===== src/rtl/writeback_arbiter_if.sv =====
// writeback_arbiter_if: ALU/LSU write-back handshake and register-file write port bundle
interface writeback_arbiter_if #(
    parameter int DATA_WIDTH     = 32,
    parameter int REG_ADDR_WIDTH = 5,
    parameter int FIFO_DEPTH     = 2
);
    localparam int PW = $clog2(FIFO_DEPTH + 1);
    logic                      alu_valid;
    logic [REG_ADDR_WIDTH-1:0] alu_rd;
    logic [DATA_WIDTH-1:0]     alu_data;
    logic                      lsu_valid;
    logic                      lsu_ready;
    logic [REG_ADDR_WIDTH-1:0] lsu_rd;
    logic [DATA_WIDTH-1:0]     lsu_data;
    logic                      alu_hold;
    logic                      wb_en;
    logic [REG_ADDR_WIDTH-1:0] wb_addr;
    logic [DATA_WIDTH-1:0]     wb_data;
    logic [PW-1:0]             lsu_pending;
    modport master (
        output alu_valid, alu_rd, alu_data, lsu_valid, lsu_rd, lsu_data,
        input  lsu_ready, alu_hold, wb_en, wb_addr, wb_data, lsu_pending
    );
    modport slave (
        input  alu_valid, alu_rd, alu_data, lsu_valid, lsu_rd, lsu_data,
        output lsu_ready, alu_hold, wb_en, wb_addr, wb_data, lsu_pending
    );
endinterface


===== src/rtl/writeback_arbiter.sv =====
// writeback_arbiter: ALU-priority merge of ALU and buffered LSU results onto one register-file write port
module writeback_arbiter #(
    parameter int DATA_WIDTH     = 32,
    parameter int REG_ADDR_WIDTH = 5,
    parameter int FIFO_DEPTH     = 2,
    parameter int STARVE_LIMIT   = 4
) (
    input  logic                 clk,
    input  logic                 reset,
    writeback_arbiter_if.slave   bus
);
    localparam int PW   = $clog2(FIFO_DEPTH + 1);
    localparam int PTRW = FIFO_DEPTH > 1 ? $clog2(FIFO_DEPTH) : 1;
    localparam int SW   = $clog2(STARVE_LIMIT + 1);
    logic [REG_ADDR_WIDTH-1:0] rd_mem_q [FIFO_DEPTH];
    logic [DATA_WIDTH-1:0]     data_mem_q [FIFO_DEPTH];
    logic [PTRW-1:0]           rd_ptr_q, rd_ptr_d, wr_ptr_q, wr_ptr_d;
    logic [PW-1:0]             cnt_q, cnt_d;
    logic [SW-1:0]             starve_q, starve_d;
    logic                      wb_en_q, wb_en_d;
    logic [REG_ADDR_WIDTH-1:0] wb_addr_q, wb_addr_d, sel_rd;
    logic [DATA_WIDTH-1:0]     wb_data_q, wb_data_d, sel_data;
    logic                      full, empty, pop, bypass, push, sel_valid;
    assign full   = cnt_q == PW'(FIFO_DEPTH);
    assign empty  = cnt_q == '0;
    assign pop    = !bus.alu_valid && !empty;
    assign bypass = !bus.alu_valid && empty && bus.lsu_valid;
    assign push   = bus.lsu_valid && !full && !bypass && (bus.lsu_rd != '0);
    assign bus.lsu_ready   = !full;
    assign bus.alu_hold    = starve_q == SW'(STARVE_LIMIT);
    assign bus.lsu_pending = cnt_q;
    assign bus.wb_en       = wb_en_q;
    assign bus.wb_addr     = wb_addr_q;
    assign bus.wb_data     = wb_data_q;
    // Pick the winning source, then derive write-back, FIFO and starvation next state
    always_comb begin
        sel_valid = bus.alu_valid || pop || bypass;
        sel_rd    = bus.alu_valid ? bus.alu_rd : pop ? rd_mem_q[rd_ptr_q] : bus.lsu_rd;
        sel_data  = bus.alu_valid ? bus.alu_data : pop ? data_mem_q[rd_ptr_q] : bus.lsu_data;
        wb_en_d   = sel_valid && (sel_rd != '0);
        wb_addr_d = wb_en_d ? sel_rd : wb_addr_q;
        wb_data_d = wb_en_d ? sel_data : wb_data_q;
        cnt_d     = cnt_q + PW'(push) - PW'(pop);
        wr_ptr_d  = !push ? wr_ptr_q : (wr_ptr_q == PTRW'(FIFO_DEPTH - 1)) ? '0 : wr_ptr_q + 1'b1;
        rd_ptr_d  = !pop ? rd_ptr_q : (rd_ptr_q == PTRW'(FIFO_DEPTH - 1)) ? '0 : rd_ptr_q + 1'b1;
        starve_d  = (empty || pop) ? '0 : (bus.alu_valid && !bus.alu_hold) ? starve_q + 1'b1 : starve_q;
    end
    // Control and write-back registers; reset drops any buffered or pending write at once
    always_ff @(posedge clk or posedge reset) begin
        if (reset) begin
            rd_ptr_q  <= '0;
            wr_ptr_q  <= '0;
            cnt_q     <= '0;
            starve_q  <= '0;
            wb_en_q   <= 1'b0;
            wb_addr_q <= '0;
            wb_data_q <= '0;
        end else begin
            rd_ptr_q  <= rd_ptr_d;
            wr_ptr_q  <= wr_ptr_d;
            cnt_q     <= cnt_d;
            starve_q  <= starve_d;
            wb_en_q   <= wb_en_d;
            wb_addr_q <= wb_addr_d;
            wb_data_q <= wb_data_d;
        end
    end
    // Buffer storage needs no reset; occupancy alone says which entries are live
    always_ff @(posedge clk) begin
        if (push) begin
            rd_mem_q[wr_ptr_q]   <= bus.lsu_rd;
            data_mem_q[wr_ptr_q] <= bus.lsu_data;
        end
    end
endmodule


===== src/flat_wrapper.sv =====
// flat-port wrapper written by rule: the top's interface ports become plain ports
module writeback_arbiter_flat 
#(
    parameter int DATA_WIDTH     = 32,
    parameter int REG_ADDR_WIDTH = 5,
    parameter int FIFO_DEPTH     = 2,
    parameter int STARVE_LIMIT   = 4
)
  (clk, reset, bus_alu_valid, bus_alu_rd, bus_alu_data, bus_lsu_valid, bus_lsu_rd, bus_lsu_data, bus_lsu_ready, bus_alu_hold, bus_wb_en, bus_wb_addr, bus_wb_data, bus_lsu_pending);
  writeback_arbiter_if #(.DATA_WIDTH(DATA_WIDTH), .REG_ADDR_WIDTH(REG_ADDR_WIDTH), .FIFO_DEPTH(FIFO_DEPTH)) bus_i ();
  input  logic clk;
  input  logic reset;
  input wire logic [$bits(bus_i.alu_valid)-1:0] bus_alu_valid;
  input wire logic [$bits(bus_i.alu_rd)-1:0] bus_alu_rd;
  input wire logic [$bits(bus_i.alu_data)-1:0] bus_alu_data;
  input wire logic [$bits(bus_i.lsu_valid)-1:0] bus_lsu_valid;
  input wire logic [$bits(bus_i.lsu_rd)-1:0] bus_lsu_rd;
  input wire logic [$bits(bus_i.lsu_data)-1:0] bus_lsu_data;
  output wire logic [$bits(bus_i.lsu_ready)-1:0] bus_lsu_ready;
  output wire logic [$bits(bus_i.alu_hold)-1:0] bus_alu_hold;
  output wire logic [$bits(bus_i.wb_en)-1:0] bus_wb_en;
  output wire logic [$bits(bus_i.wb_addr)-1:0] bus_wb_addr;
  output wire logic [$bits(bus_i.wb_data)-1:0] bus_wb_data;
  output wire logic [$bits(bus_i.lsu_pending)-1:0] bus_lsu_pending;
  assign bus_i.alu_valid = bus_alu_valid;
  assign bus_i.alu_rd = bus_alu_rd;
  assign bus_i.alu_data = bus_alu_data;
  assign bus_i.lsu_valid = bus_lsu_valid;
  assign bus_i.lsu_rd = bus_lsu_rd;
  assign bus_i.lsu_data = bus_lsu_data;
  assign bus_lsu_ready = bus_i.lsu_ready;
  assign bus_alu_hold = bus_i.alu_hold;
  assign bus_wb_en = bus_i.wb_en;
  assign bus_wb_addr = bus_i.wb_addr;
  assign bus_wb_data = bus_i.wb_data;
  assign bus_lsu_pending = bus_i.lsu_pending;
  writeback_arbiter #(.DATA_WIDTH(DATA_WIDTH), .REG_ADDR_WIDTH(REG_ADDR_WIDTH), .FIFO_DEPTH(FIFO_DEPTH), .STARVE_LIMIT(STARVE_LIMIT)) u_core (.clk(clk), .reset(reset), .bus(bus_i));
endmodule

===== config.mk =====
export PLATFORM = ihp-sg13g2
export DESIGN_NAME = writeback_arbiter_flat
export DESIGN_NICKNAME = d
export VERILOG_FILES = /design/src/rtl/writeback_arbiter_if.sv /design/src/rtl/writeback_arbiter.sv /design/src/flat_wrapper.sv
export SDC_FILE = /design/constraint.sdc
export NUM_CORES = 1
export LEC_CHECK = 0
export BUFFER_PORTS_ARGS = -buffer_cell sg13g2_buf_2
export CAP_MARGIN = 25
export CORE_MARGIN = 20
export CORE_UTILIZATION = 40
export DETAILED_ROUTE_END_ITERATION = 8
export SYNTH_ARGS = -nofsm -noshare
export SYNTH_HDL_FRONTEND = slang
export SYNTH_SLANG_ARGS = --single-unit

===== constraint.sdc =====
create_clock -name clk -period 1.52 [get_ports clk]
set_clock_uncertainty 0.2 [all_clocks]
set_input_delay 0 -clock clk [delete_from_list [all_inputs] [get_ports clk]]
set_output_delay 0 -clock clk [all_outputs]
set_load 0.01 [all_outputs]

Word-level counts from Yosys, hierarchy flattened
Memory sizes are Yosys's and may differ from the RTL's.
Index checks and enable logic that the tools add are counted.
Widths: inputs -> output; s select.
{ "totals": {"inputBits": 78, "elab_cells": 46, "regBits": 45, "output_inout_bits": 42, "ramBits": 74, "memories": 2} }
{ "mem_list": {"columns": ["memory", "words", "width", "rd", "rd_clocked_by_memory_dff", "wr", "line_no", "text"], "rows": [
  ["u_core.data_mem_q", 2, 32, 1, 0, 1, "writeback_arbiter.sv:16", "logic [DATA_WIDTH-1:0] data_mem_q [FIFO_DEPTH];"],
  ["u_core.rd_mem_q", 2, 5, 1, 0, 1, "writeback_arbiter.sv:15", "logic [REG_ADDR_WIDTH-1:0] rd_mem_q [FIFO_DEPTH];"]
]} }
{ "op_classes": {"addsub": 5, "n_eq_ne": 2, "n_reduce_logical": 20, "n_mux": 10} }
{ "op_table": {"columns": ["cell", "count"], "rows": [
  ["$mux 32", 2],
  ["$mux 5", 2],
  ["$reduce_bool 5->1", 2],
  ["$logic_and 1x1->1", 8],
  ["$mux 3", 2],
  ["$logic_not 1->1", 5],
  ["$mux 1", 4],
  ["$add 3x1->3 const B", 1],
  ["$eq 3x3->1 const B", 1],
  ["$logic_or 1x1->1", 3],
  ["$add 1x1->1 const B", 2],
  ["$add 2x1->2", 1],
  ["$eq 2x2->1 const B", 1],
  ["$logic_not 2->1", 1],
  ["$reduce_bool 2->1", 1],
  ["$sub 2x1->2", 1]
]} }

Longest topological paths before layout
Gate-level depths: netlist of the first run.
{ "depth": {"word_depth": 8, "depth_mapped": 9, "ltp_nobuf": 5} }

Worst setup path before layout of the first run
OpenSTA, ideal clock, no wires.
{ "synth_path": {"path_type": "reg2reg", "from": "register u_core.cnt_q[1] (netlist: u_core.bus.lsu_pending[1])", "to": "register u_core.wb_data_q[0] (netlist: u_core.bus.wb_data[0])", "setup_time_ns": 0.139, "period_less_slack_ns": 1.530, "setup_slack_ns": -0.010, "t_required_ns": 1.181, "path_buffers": 3, "path_stages_with_launch": 9, "arrival_ns": 1.192, "cell_sequence": "dfrbpq_1 > buf_16 > or4_1 > a22oi_1 > a21o_2 > buf_8 > buf_16 > nand3_1 > a221oi_1"} }
{ "synth_via": {"elab_chain_len": 7, "word_cells_on_any_way": 13, "cone_classes": "4 x mux; 9 x reduce/logical"} }
{ "synth_lines": {"columns": ["item", "line_no", "text"], "rows": [
  ["start, declared", "writeback_arbiter.sv:18", "logic [PW-1:0] cnt_q, cnt_d;"],
  ["start signal, assigned", "writeback_arbiter.sv:61", "cnt_q <= cnt_d;"],
  ["$logic_not 2->1 *", "writeback_arbiter.sv:25", "assign empty = cnt_q == '0;"],
  ["$logic_not 1->1", "writeback_arbiter.sv:26", "assign pop = !bus.alu_valid && !empty;"],
  ["$logic_and 1x1->1", "writeback_arbiter.sv:26", null],
  ["$mux 5 (2 in a row)", "writeback_arbiter.sv:38", "sel_rd = bus.alu_valid ? bus.alu_rd : pop ? rd_mem_q[rd_ptr_q] : bus.lsu_rd;"],
  ["$reduce_bool 5->1", "writeback_arbiter.sv:40", "wb_en_d = sel_valid && (sel_rd != '0);"],
  ["$logic_and 1x1->1", "writeback_arbiter.sv:40", null],
  ["end signal, assigned", "writeback_arbiter.sv:65", "wb_data_q <= wb_data_d;"],
  ["end, declared", "writeback_arbiter.sv:22", "logic [DATA_WIDTH-1:0] wb_data_q, wb_data_d, sel_data;"]
]} }
Every way passes the cells marked *; elsewhere a longest branch is shown, timed or not.
A chain may end at the register's enable or synchronous reset.

Worst setup path after layout of the first run
{ "layout_path": {"from": "register u_core.cnt_q[1] (netlist: u_core.bus.lsu_pending[1])", "to": "register u_core.wb_data_q[5] (netlist: u_core.bus.wb_data[5])"} }
The elaborated chain is that of the path after synthesis.

==> summary.txt, run 1 <==
Outcome
  – Result of the run: finished, violations left
  – Failing checks: fanout limit, setup timing

Placed design
  – Number of buffer cells added on primary ports: 119
  – Cell total after placement: 847
  – Final RePlAce weighted congestion: 0.550
  – Worst slack at placement: -0.194 ns
  – HPWL after detailed placement: 22.4 mm

Layout
  – Fin nets: 1134
  – Area overhead of the layout relative to synthesis: 53.3%
  – Antenna diode count: 0
  – Finished Layout Cells: 1064
  – Fraction of final layout cells sized beyond drive strength 1: 0.284

Clock tree
  – Later-pin clock latency in the skew report: 0.39 ns
  – Clock tree from TritonCTS: done
  – Number of buffers added by the clock tree synthesis step: 49
  – Buffers from clock root to sink, at most: 3
  – Sink Count: 119
  – Clk Tree Root Cell: sg13g2_buf_8
  – Clock transition at the registers of the reported paths: 0.02 ns
  – Clock H-tree levels: 5

Setup path
  – Startpoint class of the critical path: register
  – Nature of the critical path endpoint: register
  – Arr. time, crit path: 1.67 ns
  – Critical setup path kind: register to register
  – CP Data Required Time: 1.54 ns
  – Largest fanout on the critical path: 7

Synthesis
  – Flip-flop cell with the highest count after synthesis: sg13g2_dfrbpq_1
  – Synthesized cell area: 0.0124 mm²
  – Number of storage elements in the synthesis netlist: 119
  – Yosys warns: 1
  – Instance count of the mapped netlist: 602
  – Library cells used by synthesis: 33
  – Top-area cell type share of the netlist area: 0.469
  – Leading post-synthesis cells by cell area: sg13g2_dfrbpq_1 (47%), sg13g2_mux2_1 (25%), sg13g2_nor4_1 (5.4%), sg13g2_a221oi_1 (3.9%), sg13g2_nor3_1 (2.8%)
  – Sequential share of the synthesized area: 0.469
  – Cell type with the highest aggregate area in the netlist: sg13g2_dfrbpq_1
  – Mapped Avg Cell Area: 20.6 µm²

Global routing
  – Metal4 global-route usage: 0.00486
  – Metal2 Usage GRT: 0.224
  – Metal3 capacity usage during global routing: 0.135
  – First-pass GRT wire length: 48.0 mm
  – Antenna violations before repair: 0
  – Overflow after GRT: 0
  – Vias in the first global route: 6722
  – Aggregate global-route resource usage: 0.0882
  – Maximum number of pins on one net before global-route repair: 17
  – Most used routing layer in global routing: Metal2

Power
  – Tot Pwr: 18.9 mW
  – Leakage power figure: 863 nW
  – Worst vdd ir: 13.3 mV
  – P per Cell Area: 992 mW/mm²

Job
  – Number of violations of the max-capacitance limit: 0

Routing
  – Number of nets with antenna violations after detailed routing: 0
  – DRC violation count after routing: 0
  – Vias: 6527
  – Routed len/inst: 30.4 µm
  – Ratio of routed vias to standard cells: 6.13
  – Count of TritonRoute iterations in the first routing pass: 4
  – Post-Route WL: 32.3 mm
  – Iteration-0 DRC Markers: 437

STA
  – RSZ-0062 raised after global routing: true
  – Total count of max-transition violations in the final report: 0
  – Minimum setup slack in the final design: -0.130 ns
  – Post-Route Setup TNS: -0.769 ns
  – Final period utilization: 1.09
  – Final critical path time including I/O delays and setup: 1.65 ns
  – Rel. slew slack: 0.903
  – Setup violators final: 26
  – Worst-Margin Slew: 0.243 ns
  – Hold Fails Final Rpt: 0
  – Max-fanout violation count: 1
  – Fmax: 606 MHz

Die
  – Core ar.: 0.0299 mm²
  – I/O pin cnt: 120
  – Horizontal extent of the die: 216 µm
  – Die height: 216 µm
  – Site row count: 45
  – Die Outline Area: 0.0468 mm²
  – Effective utilization at floorplan: 0.416
  – Tapcell count: 0

Hold path
  – Min-Delay Path Class: input port to register
-- power by group --
group          switching [mW]  internal [mW]
registers               0.748           6.42
clock network            1.28           3.14
logic                    3.03           4.25
total                    5.06           13.8
-- layout by cell type (no fill, tap or decap), drive strengths merged, types with 3 or more instances in the layout --
master and instances:
buf 324, mux2 174, dfrbpq 119, dlygate4sd3 117
tiehi 74, nor4 62, nor2 42, nor3 39
a221oi 33, inv 16, nand3 9, nand4 9
nand2b 8, nand2 7, o21ai 5, or4 5
xnor2 4, and2 3, a21oi 3, a21o 3
-- worst max-delay path, cell delays in order, from the launching register on --
cell	delay, ns
sg13g2_dfrbpq_2	0.20
sg13g2_or4_1	0.25
sg13g2_a22oi_1	0.14
sg13g2_a21o_2	0.17
sg13g2_buf_8	0.09
sg13g2_buf_2	0.10
sg13g2_buf_1	0.09
sg13g2_a221oi_1	0.10
sg13g2_nor4_1	0.16
-- worst paths after layout --
path | endpoint | cells after the start | slack, ns | startpoint
setup / recovery | u_core.bus.wb_data[5] | 8 | -0.13 | u_core.bus.lsu_pending[1]
hold / removal | u_core.data_mem_q[1][27] | 3 | 0.01 | bus_lsu_data[27]
setup reg to reg | u_core.bus.wb_data[5] | 8 | -0.13 | u_core.bus.lsu_pending[1]
hold reg to reg | u_core.wr_ptr_q | 1 | 0.11 | u_core.wr_ptr_q
max in group asynchronous | u_core.bus.wb_data[22] | 5 | 0.48 | reset
min in group asynchronous | u_core.bus.wb_data[1] | 3 | 0.19 | reset
-- state kept, by name, summed over array words and instances (netlist names) --
register	count
u_core.bus.wb_addr	5
u_core.rd_mem_q	10
u_core.wr_ptr_q	1
u_core.bus.lsu_pending	2
u_core.bus.wb_data	32
u_core.data_mem_q	64
u_core.rd_ptr_q	1
u_core.bus.wb_en	1
u_core.starve_q	3
-- layer usage --
metal | up-vias | part of all wire | routed length (µm)
Metal1 | 3223 | - | -
Metal2 | 3051 | 0.53 | 17200
Metal3 | 253 | 0.42 | 13500
Metal4 | 0 | 0.053 | 1700
Metal5 | - | 0 | 0
-- cells in the mapped netlist, types with 6 or more instances --
library cell and instances:
sg13g2_nor3_1 39, sg13g2_nor4_1 62, sg13g2_nand3_1 9, sg13g2_nand2b_1 8, sg13g2_buf_8 13, sg13g2_mux2_1 174
sg13g2_inv_1 6, sg13g2_nand2_1 7, sg13g2_buf_1 24, sg13g2_dfrbpq_1 119, sg13g2_nand4_1 9, sg13g2_a221oi_1 33
sg13g2_nor2_1 41, sg13g2_buf_2 15
-- area by class of cell --
cell class | count | area (µm²)
multi-input combinational | 414 | 5990
clock buffer | 50 | 1510
sequential | 119 | 5840
clock inverter | 9 | 49.0
inverter | 7 | 39.9
timing repair buffer | 391 | 5080
tie | 74 | 537
fill | 1435 | 10800
-- per-stage QoR --
step | hold slack [ns] | utilization | area, µm²
finish | 0.0119 | 0.637 | 19000
global route | 0.00451 | 0.637 | 19000
CTS | 0.000572 | 0.608 | 18200
detailed placement | 0.00906 | 0.485 | 14500
global placement | 0.00653 | 0.485 | 14500
floorplan | -0.0709 | - | 13000
-- timing repair --
item / CTS / global route
hold buffers: 108 / 10
setup endpoints to repair: 62 / 61
gates resized for setup: 38 / 58
pin swaps: 16 / 35
endpoints found under the hold margin: 134 / 18
gates cloned: 0 / 0
setup buffers: 10 / 33
-- logic make-up (layout without fill, tap and decap cells) --
family / count (synthesis) / after routing / synth area share
AO/OA/AOI/OAI: 46 / 46 / 0.0498
AND/OR/NAND/NOR: 189 / 189 / 0.145
flip-flops: 119 / 119 / 0.469
multiplexers: 174 / 174 / 0.254
buffers and inverters: 68 / 457 / 0.0758
other: 1 / 74 / 0.000584
XOR/XNOR: 5 / 5 / 0.00584
No activity file was read; power rests on OpenSTA's default activity.
==> run 2: changes to the inputs <==
RECOVER_POWER = 100   (was unset)
==> run 2 against run 1 <==
Effect of this change:
- the run still ends with fanout limit, setup timing unresolved
- clock-buffer cell count did not move
- power fell by 0.27%
- non-clock buffer count did not move
- sequential power barely moved
- largest power group unchanged
==> summary.txt, run 2 (synthesized netlist as in run 1, its figures left out) <==
Placed design
  – Worst slack at placement: -0.194 ns
  – HPWL after detailed placement: 22.4 mm
  – Instance area at placement: 0.0145 mm²
  – Final RePlAce weighted congestion: 0.550
  – Cell total after placement: 847
  – Number of buffer cells added on primary ports: 119

Layout
  – Largest register FFs: 64
  – Area overhead of the layout relative to synthesis: 52.9%
  – Most frequent cells in the layout: sg13g2_mux2_1 (173), sg13g2_buf_2 (125), sg13g2_dlygate4sd3_1 (117)
  – Total non-filler cell area in the finished layout: 0.0190 mm²
  – Most common cell after layout, fill and taps aside: sg13g2_mux2_1
  – Top reg by flops: u_core.data_mem_q
  – Fin nets: 1134
  – Finished Layout Cells: 1064
  – Antenna diode count: 0
  – Fraction of final layout cells sized beyond drive strength 1: 0.265
  – Post-layout utilization of the core: 0.636
  – Filler Cells Inserted: 1445

STA
  – Hold Fails Final Rpt: 0
  – Fmax: 604 MHz
  – Worst-Margin Slew: 0.245 ns
  – Max-fanout violation count: 1
  – Total count of max-transition violations in the final report: 0
  – Hold_ws: 0.0117 ns
  – Final period utilization: 1.09
  – Setup violators final: 28
  – Minimum setup slack in the final design: -0.137 ns
  – Final critical path time including I/O delays and setup: 1.66 ns
  – Post-Route Setup TNS: -0.888 ns
  – Rel. slew slack: 0.902
  – RSZ-0062 raised after global routing: true

Clock tree
  – Clk Tree Root Cell: sg13g2_buf_8
  – Sink Count: 119
  – Number of buffers added by the clock tree synthesis step: 49
  – Buffers from clock root to sink, at most: 3
  – Clock tree from TritonCTS: done
  – Clock transition at the registers of the reported paths: 0.02 ns
  – Clock H-tree levels: 5
  – Later-pin clock latency in the skew report: 0.38 ns

Die
  – Die height: 216 µm
  – Tapcell count: 0
  – Die Outline Area: 0.0468 mm²
  – Site row count: 45
  – I/O pin cnt: 120
  – Horizontal extent of the die: 216 µm
  – Core ar.: 0.0299 mm²
  – Effective utilization at floorplan: 0.416

Power
  – Leakage power figure: 864 nW
  – Switching pwr: 5.05 mW
  – Worst vdd ir: 13.2 mV
  – Combinational Power Share: 0.384
  – Switching Share: 0.268
  – P per Cell Area: 991 mW/mm²
  – Clock network fraction of design power: 0.235
  – Cell Int Power: 13.8 mW
  – Tot Pwr: 18.8 mW
  – Part of the power in registers: 0.381

Setup path
  – Largest fanout on the critical path: 7
  – Nature of the critical path endpoint: register
  – CP Data Required Time: 1.54 ns
  – Chain of cells forming the critical path: or4_1 > a22oi_1 > a21o_2 > buf_8 > buf_2 > buf_1 > a221oi_1 > nor4_1
  – Slowest CP cell: sg13g2_or4_1
  – Critical setup path kind: register to register
  – Arr. time, crit path: 1.68 ns
  – Startpoint class of the critical path: register
  – Delay of the slowest cell on the worst path: 0.25 ns

Routing
  – Ratio of routed vias to standard cells: 6.14
  – Metal3 wire length: 13.5 mm
  – Metal4 wire length: 1.87 mm
  – DRC violation count after routing: 0
  – Vias: 6533
  – Number of nets with antenna violations after detailed routing: 0
  – Routed len/inst: 30.4 µm
  – Count of TritonRoute iterations in the first routing pass: 4
  – Length of routed wiring on Metal2: 17.0 mm
  – Post-Route WL: 32.4 mm
  – Iteration-0 DRC Markers: 389

Outcome
  – Failing checks: fanout limit, setup timing
  – Result of the run: finished, violations left

Global routing
  – Maximum number of pins on one net before global-route repair: 17
  – Antenna violations before repair: 0
  – Vias in the first global route: 6722
  – Aggregate global-route resource usage: 0.0882
  – Overflow after GRT: 0
  – First-pass GRT wire length: 48.0 mm

Hold path
  – Min-Delay Path Class: input port to register

Job
  – Number of violations of the max-capacitance limit: 0
[run 2: cell count changes in the layout (fill, tap and decap cells not counted)]
cell / change
sg13g2_buf_1: +20
sg13g2_buf_2: -19
sg13g2_buf_4: -1
[run 2: cell type report]
cell class | instances | area, µm² | area share
inverter | 7 | 39.9 | 0.00210
timing repair buffer | 391 | 5040 | 0.265
multi-input combinational | 414 | 5990 | 0.315
tie | 74 | 537 | 0.0283
clock buffer | 50 | 1510 | 0.0796
clock inverter | 9 | 49.0 | 0.00258
sequential | 119 | 5840 | 0.307
[run 2: worst max-delay path: cells and delay by family, from the launching register on]
| kind | cells | cell delay [ns] |
|---|---|---|
| buffers and inverters | 3 | 0.28 |
| AO/OA/AOI/OAI | 3 | 0.41 |
| AND/OR/NAND/NOR | 2 | 0.41 |
| flip-flops | 1 | 0.20 |
[run 2: repair_timing]
action | CTS | global route
hold endpoints to repair | 134 | 18
setup buffers | 10 | 33
pin swaps | 16 | 35
resized for setup | 38 | 58
setup endpoints to repair | 62 | 61
hold buffers | 108 | 10
[run 2: per-layer routing]
metal	share of wire	GRT usage	up-vias
Metal3	0.42	0.135	266
Metal2	0.53	0.224	3047
Metal4	0.058	0.00486	0
Metal5	0	0	-
Metal1	-	-	3220
[run 2: worst paths after layout]
check	startpoint	end	slack, ns	depth (start not counted)
max	u_core.bus.lsu_pending[1]	u_core.bus.wb_data[5]	-0.14	8
min	bus_lsu_data[27]	u_core.data_mem_q[1][27]	0.01	3
max reg2reg	u_core.bus.lsu_pending[1]	u_core.bus.wb_data[5]	-0.14	8
min reg2reg	u_core.starve_q[0]	u_core.starve_q[0]	0.11	1
max in group asynchronous	reset	u_core.bus.wb_data[26]	0.42	5
min in group asynchronous	reset	u_core.bus.wb_data[1]	0.18	3
[run 2: power groups by stage]
stage          registers [mW]  logic (mW)  clock network, mW
2_1_floorplan            6.98        4.28                  0
3_3_place_gp             7.06        5.80                  0
3_5_place_dp             7.16        5.95                  0
4_1_cts                  7.16        6.52               4.42
5_1_grt                  7.30        7.71               4.62
6_report                 7.17        7.23               4.42
==> run 3: changes to the inputs <==
clock period = 1.4 ns   (was 1.52 ns; I/O delays follow)
==> run 3 against run 2 <==
Effect of this change:
- the run still ends with fanout limit, setup timing unresolved
- worst hold slack about the same
- combinational power grew 23%
- final cell count is 0.28% lower
- flip-flop and latch count unchanged
- power grew 14%
- register-to-register slack got worse by 0.05 ns
- sequential power increased by 7.9%
- clock power is 8.4% higher
- via count shrank 1.6%
- sequential share of layout area shrank 0.99 points
- largest power group unchanged
==> summary.txt, run 3 (synthesized netlist as in run 1, its figures left out) <==
Layout
  – Largest register FFs: 64
  – Fin nets: 1130
  – Post-layout utilization of the core: 0.657
  – Total non-filler cell area in the finished layout: 0.0196 mm²
  – Most frequent cells in the layout: sg13g2_mux2_1 (172), sg13g2_dfrbpq_1 (116), sg13g2_dlygate4sd3_1 (106)
  – Antenna diode count: 0
  – Area overhead of the layout relative to synthesis: 58.0%
  – Most common cell after layout, fill and taps aside: sg13g2_mux2_1
  – Fraction of final layout cells sized beyond drive strength 1: 0.273
  – Top reg by flops: u_core.data_mem_q

Die
  – Horizontal extent of the die: 216 µm
  – Tapcell count: 0
  – I/O pin cnt: 120
  – Core ar.: 0.0299 mm²
  – Site row count: 45
  – Die height: 216 µm
  – Die Outline Area: 0.0468 mm²
  – Effective utilization at floorplan: 0.416

Routing
  – Count of TritonRoute iterations in the first routing pass: 5
  – Post-Route WL: 32.3 mm
  – Ratio of routed vias to standard cells: 6.06
  – Iteration-0 DRC Markers: 351
  – Routed len/inst: 30.4 µm
  – Number of nets with antenna violations after detailed routing: 0
  – DRC violation count after routing: 0
  – Vias: 6430

Setup path
  – Slowest CP cell: sg13g2_dfrbpq_2
  – CP Data Required Time: 1.42 ns
  – Critical setup path kind: register to register
  – Largest fanout on the critical path: 8
  – Delay of the slowest cell on the worst path: 0.25 ns
  – Chain of cells forming the critical path: mux2_1 > nand3_1 > and4_2 > buf_8 > buf_16 > a221oi_1 > nor4_2
  – Minimum setup slack among reg-to-reg paths: -0.18 ns
  – Nature of the critical path endpoint: register
  – Critical register-to-register path endpoint: u_core.bus.wb_data[11]
  – Worst r2r src: u_core.rd_ptr_q
  – Startpoint class of the critical path: register
  – Length in cells of the worst reg-to-reg path: 7
  – Arr. time, crit path: 1.61 ns

Hold path
  – Min-Delay Path Class: input port to register
  – Beginning of the worst hold path: bus_lsu_data[21]
  – Hold Crit Endpoint: u_core.data_mem_q[0][21]
  – Worst hold stages: 3

Clock tree
  – Later-pin clock latency in the skew report: 0.37 ns
  – Buffers from clock root to sink, at most: 3
  – Clock H-tree levels: 5
  – Clock transition at the registers of the reported paths: 0.02 ns
  – Clk Tree Root Cell: sg13g2_buf_8
  – Clock tree from TritonCTS: done
  – Sink Count: 119
  – Number of buffers added by the clock tree synthesis step: 49

Global routing
  – Antenna violations before repair: 0
  – Aggregate global-route resource usage: 0.0898
  – First-pass GRT wire length: 48.6 mm
  – Vias in the first global route: 6823
  – Maximum number of pins on one net before global-route repair: 17
  – Overflow after GRT: 0

Outcome
  – Result of the run: finished, violations left
  – Failing checks: fanout limit, setup timing

STA
  – Fmax: 632 MHz
  – Final period utilization: 1.13
  – Worst-Margin Slew: 0.258 ns
  – Max-fanout violation count: 1
  – Hold Fails Final Rpt: 0
  – Rel. slew slack: 0.897
  – RSZ-0062 raised after global routing: true
  – Setup violators final: 56
  – Minimum setup slack in the final design: -0.183 ns
  – Total count of max-transition violations in the final report: 0
  – Post-Route Setup TNS: -5.34 ns
  – Final critical path time including I/O delays and setup: 1.58 ns

Placed design
  – Final RePlAce weighted congestion: 0.529
  – Instance area at placement: 0.0148 mm²
  – Number of buffer cells added on primary ports: 119
  – HPWL after detailed placement: 22.5 mm

Power
  – P per Cell Area: 1090 mW/mm²
  – Leakage power figure: 850 nW
  – Tot Pwr: 21.4 mW
  – Worst vdd ir: 34.6 mV

Job
  – Number of violations of the max-capacitance limit: 0
==> run 3: cell count changes in the layout (fill, tap and decap cells not counted), moves of 10 or more <==
| cell | change |
|---|---|
| sg13g2_buf_1 | +15 |
| sg13g2_buf_16 | +10 |
| sg13g2_buf_2 | -25 |
| sg13g2_buf_4 | -14 |
| sg13g2_buf_8 | +21 |
| sg13g2_dlygate4sd3_1 | -11 |
| sg13g2_nor4_1 | -15 |
| sg13g2_nor4_2 | +15 |
==> run 3: worst max-delay path by stage <==
stage | from | endpoint
after floorplan | u_core.bus.lsu_pending[0] | u_core.bus.wb_data[10]
after global placement | u_core.rd_ptr_q | u_core.bus.wb_data[10]
after detailed placement | u_core.rd_ptr_q | u_core.bus.wb_data[17]
after CTS | u_core.rd_ptr_q | u_core.bus.wb_data[11]
after global routing | u_core.rd_ptr_q | u_core.bus.wb_data[2]
final | u_core.rd_ptr_q | u_core.bus.wb_data[11]
==> run 3: final cells by class <==
type                            count  area, µm²
Fill cell                        1380      10300
Multi-Input combinational cell    414       6160
Sequential cell                   119       5840
Timing Repair Buffer              387       5490
Clock buffer                       51       1520
Tie cell                           74        537
Clock inverter                      9       49.0
Inverter                            7       38.1
==> run 3: critical path, delay by kind of cell (launching register included) <==
kind / cells / cell delay [ns]
simple gates: 3 / 0.47
buf+inv: 2 / 0.20
compound gates: 1 / 0.11
mux: 1 / 0.21
flops: 1 / 0.25
==> run 3: metrics by stage <==
step,hold slack [ns],std cells,setup slack [ns]
final,0.0119,1061,-0.183
after global routing,0.00415,1061,-0.265
after CTS,0.000655,1053,-0.141
after detailed placement,0.0120,867,-0.351
after global placement,0.00850,867,-0.262
after floorplan,-0.0709,675,-0.0441
==> run 3: routing by layer <==
metal / global-route usage / routed length (µm) / vias to the layer above
Metal4: 0.00299 / 1240 / 2
Metal3: 0.136 / 13500 / 235
Metal2: 0.231 / 17600 / 2974
Metal1: - / - / 3219
Metal5: 0 / 2 / -
==> run 3: report_power, final <==
part           internal, mW  switching (mW)
sequential             6.97           0.766
combinational          5.34            3.53
clock                  3.42            1.38
total                  15.7            5.67
==> run 3: repair_timing <==
action / in CTS / in global routing
resized for setup: 94 / 49
setup endpoints to repair: 110 / 112
hold endpoints to repair: 126 / 4
hold buffers: 104 / 3
setup buffers: 24 / 6
pin swaps: 67 / 45
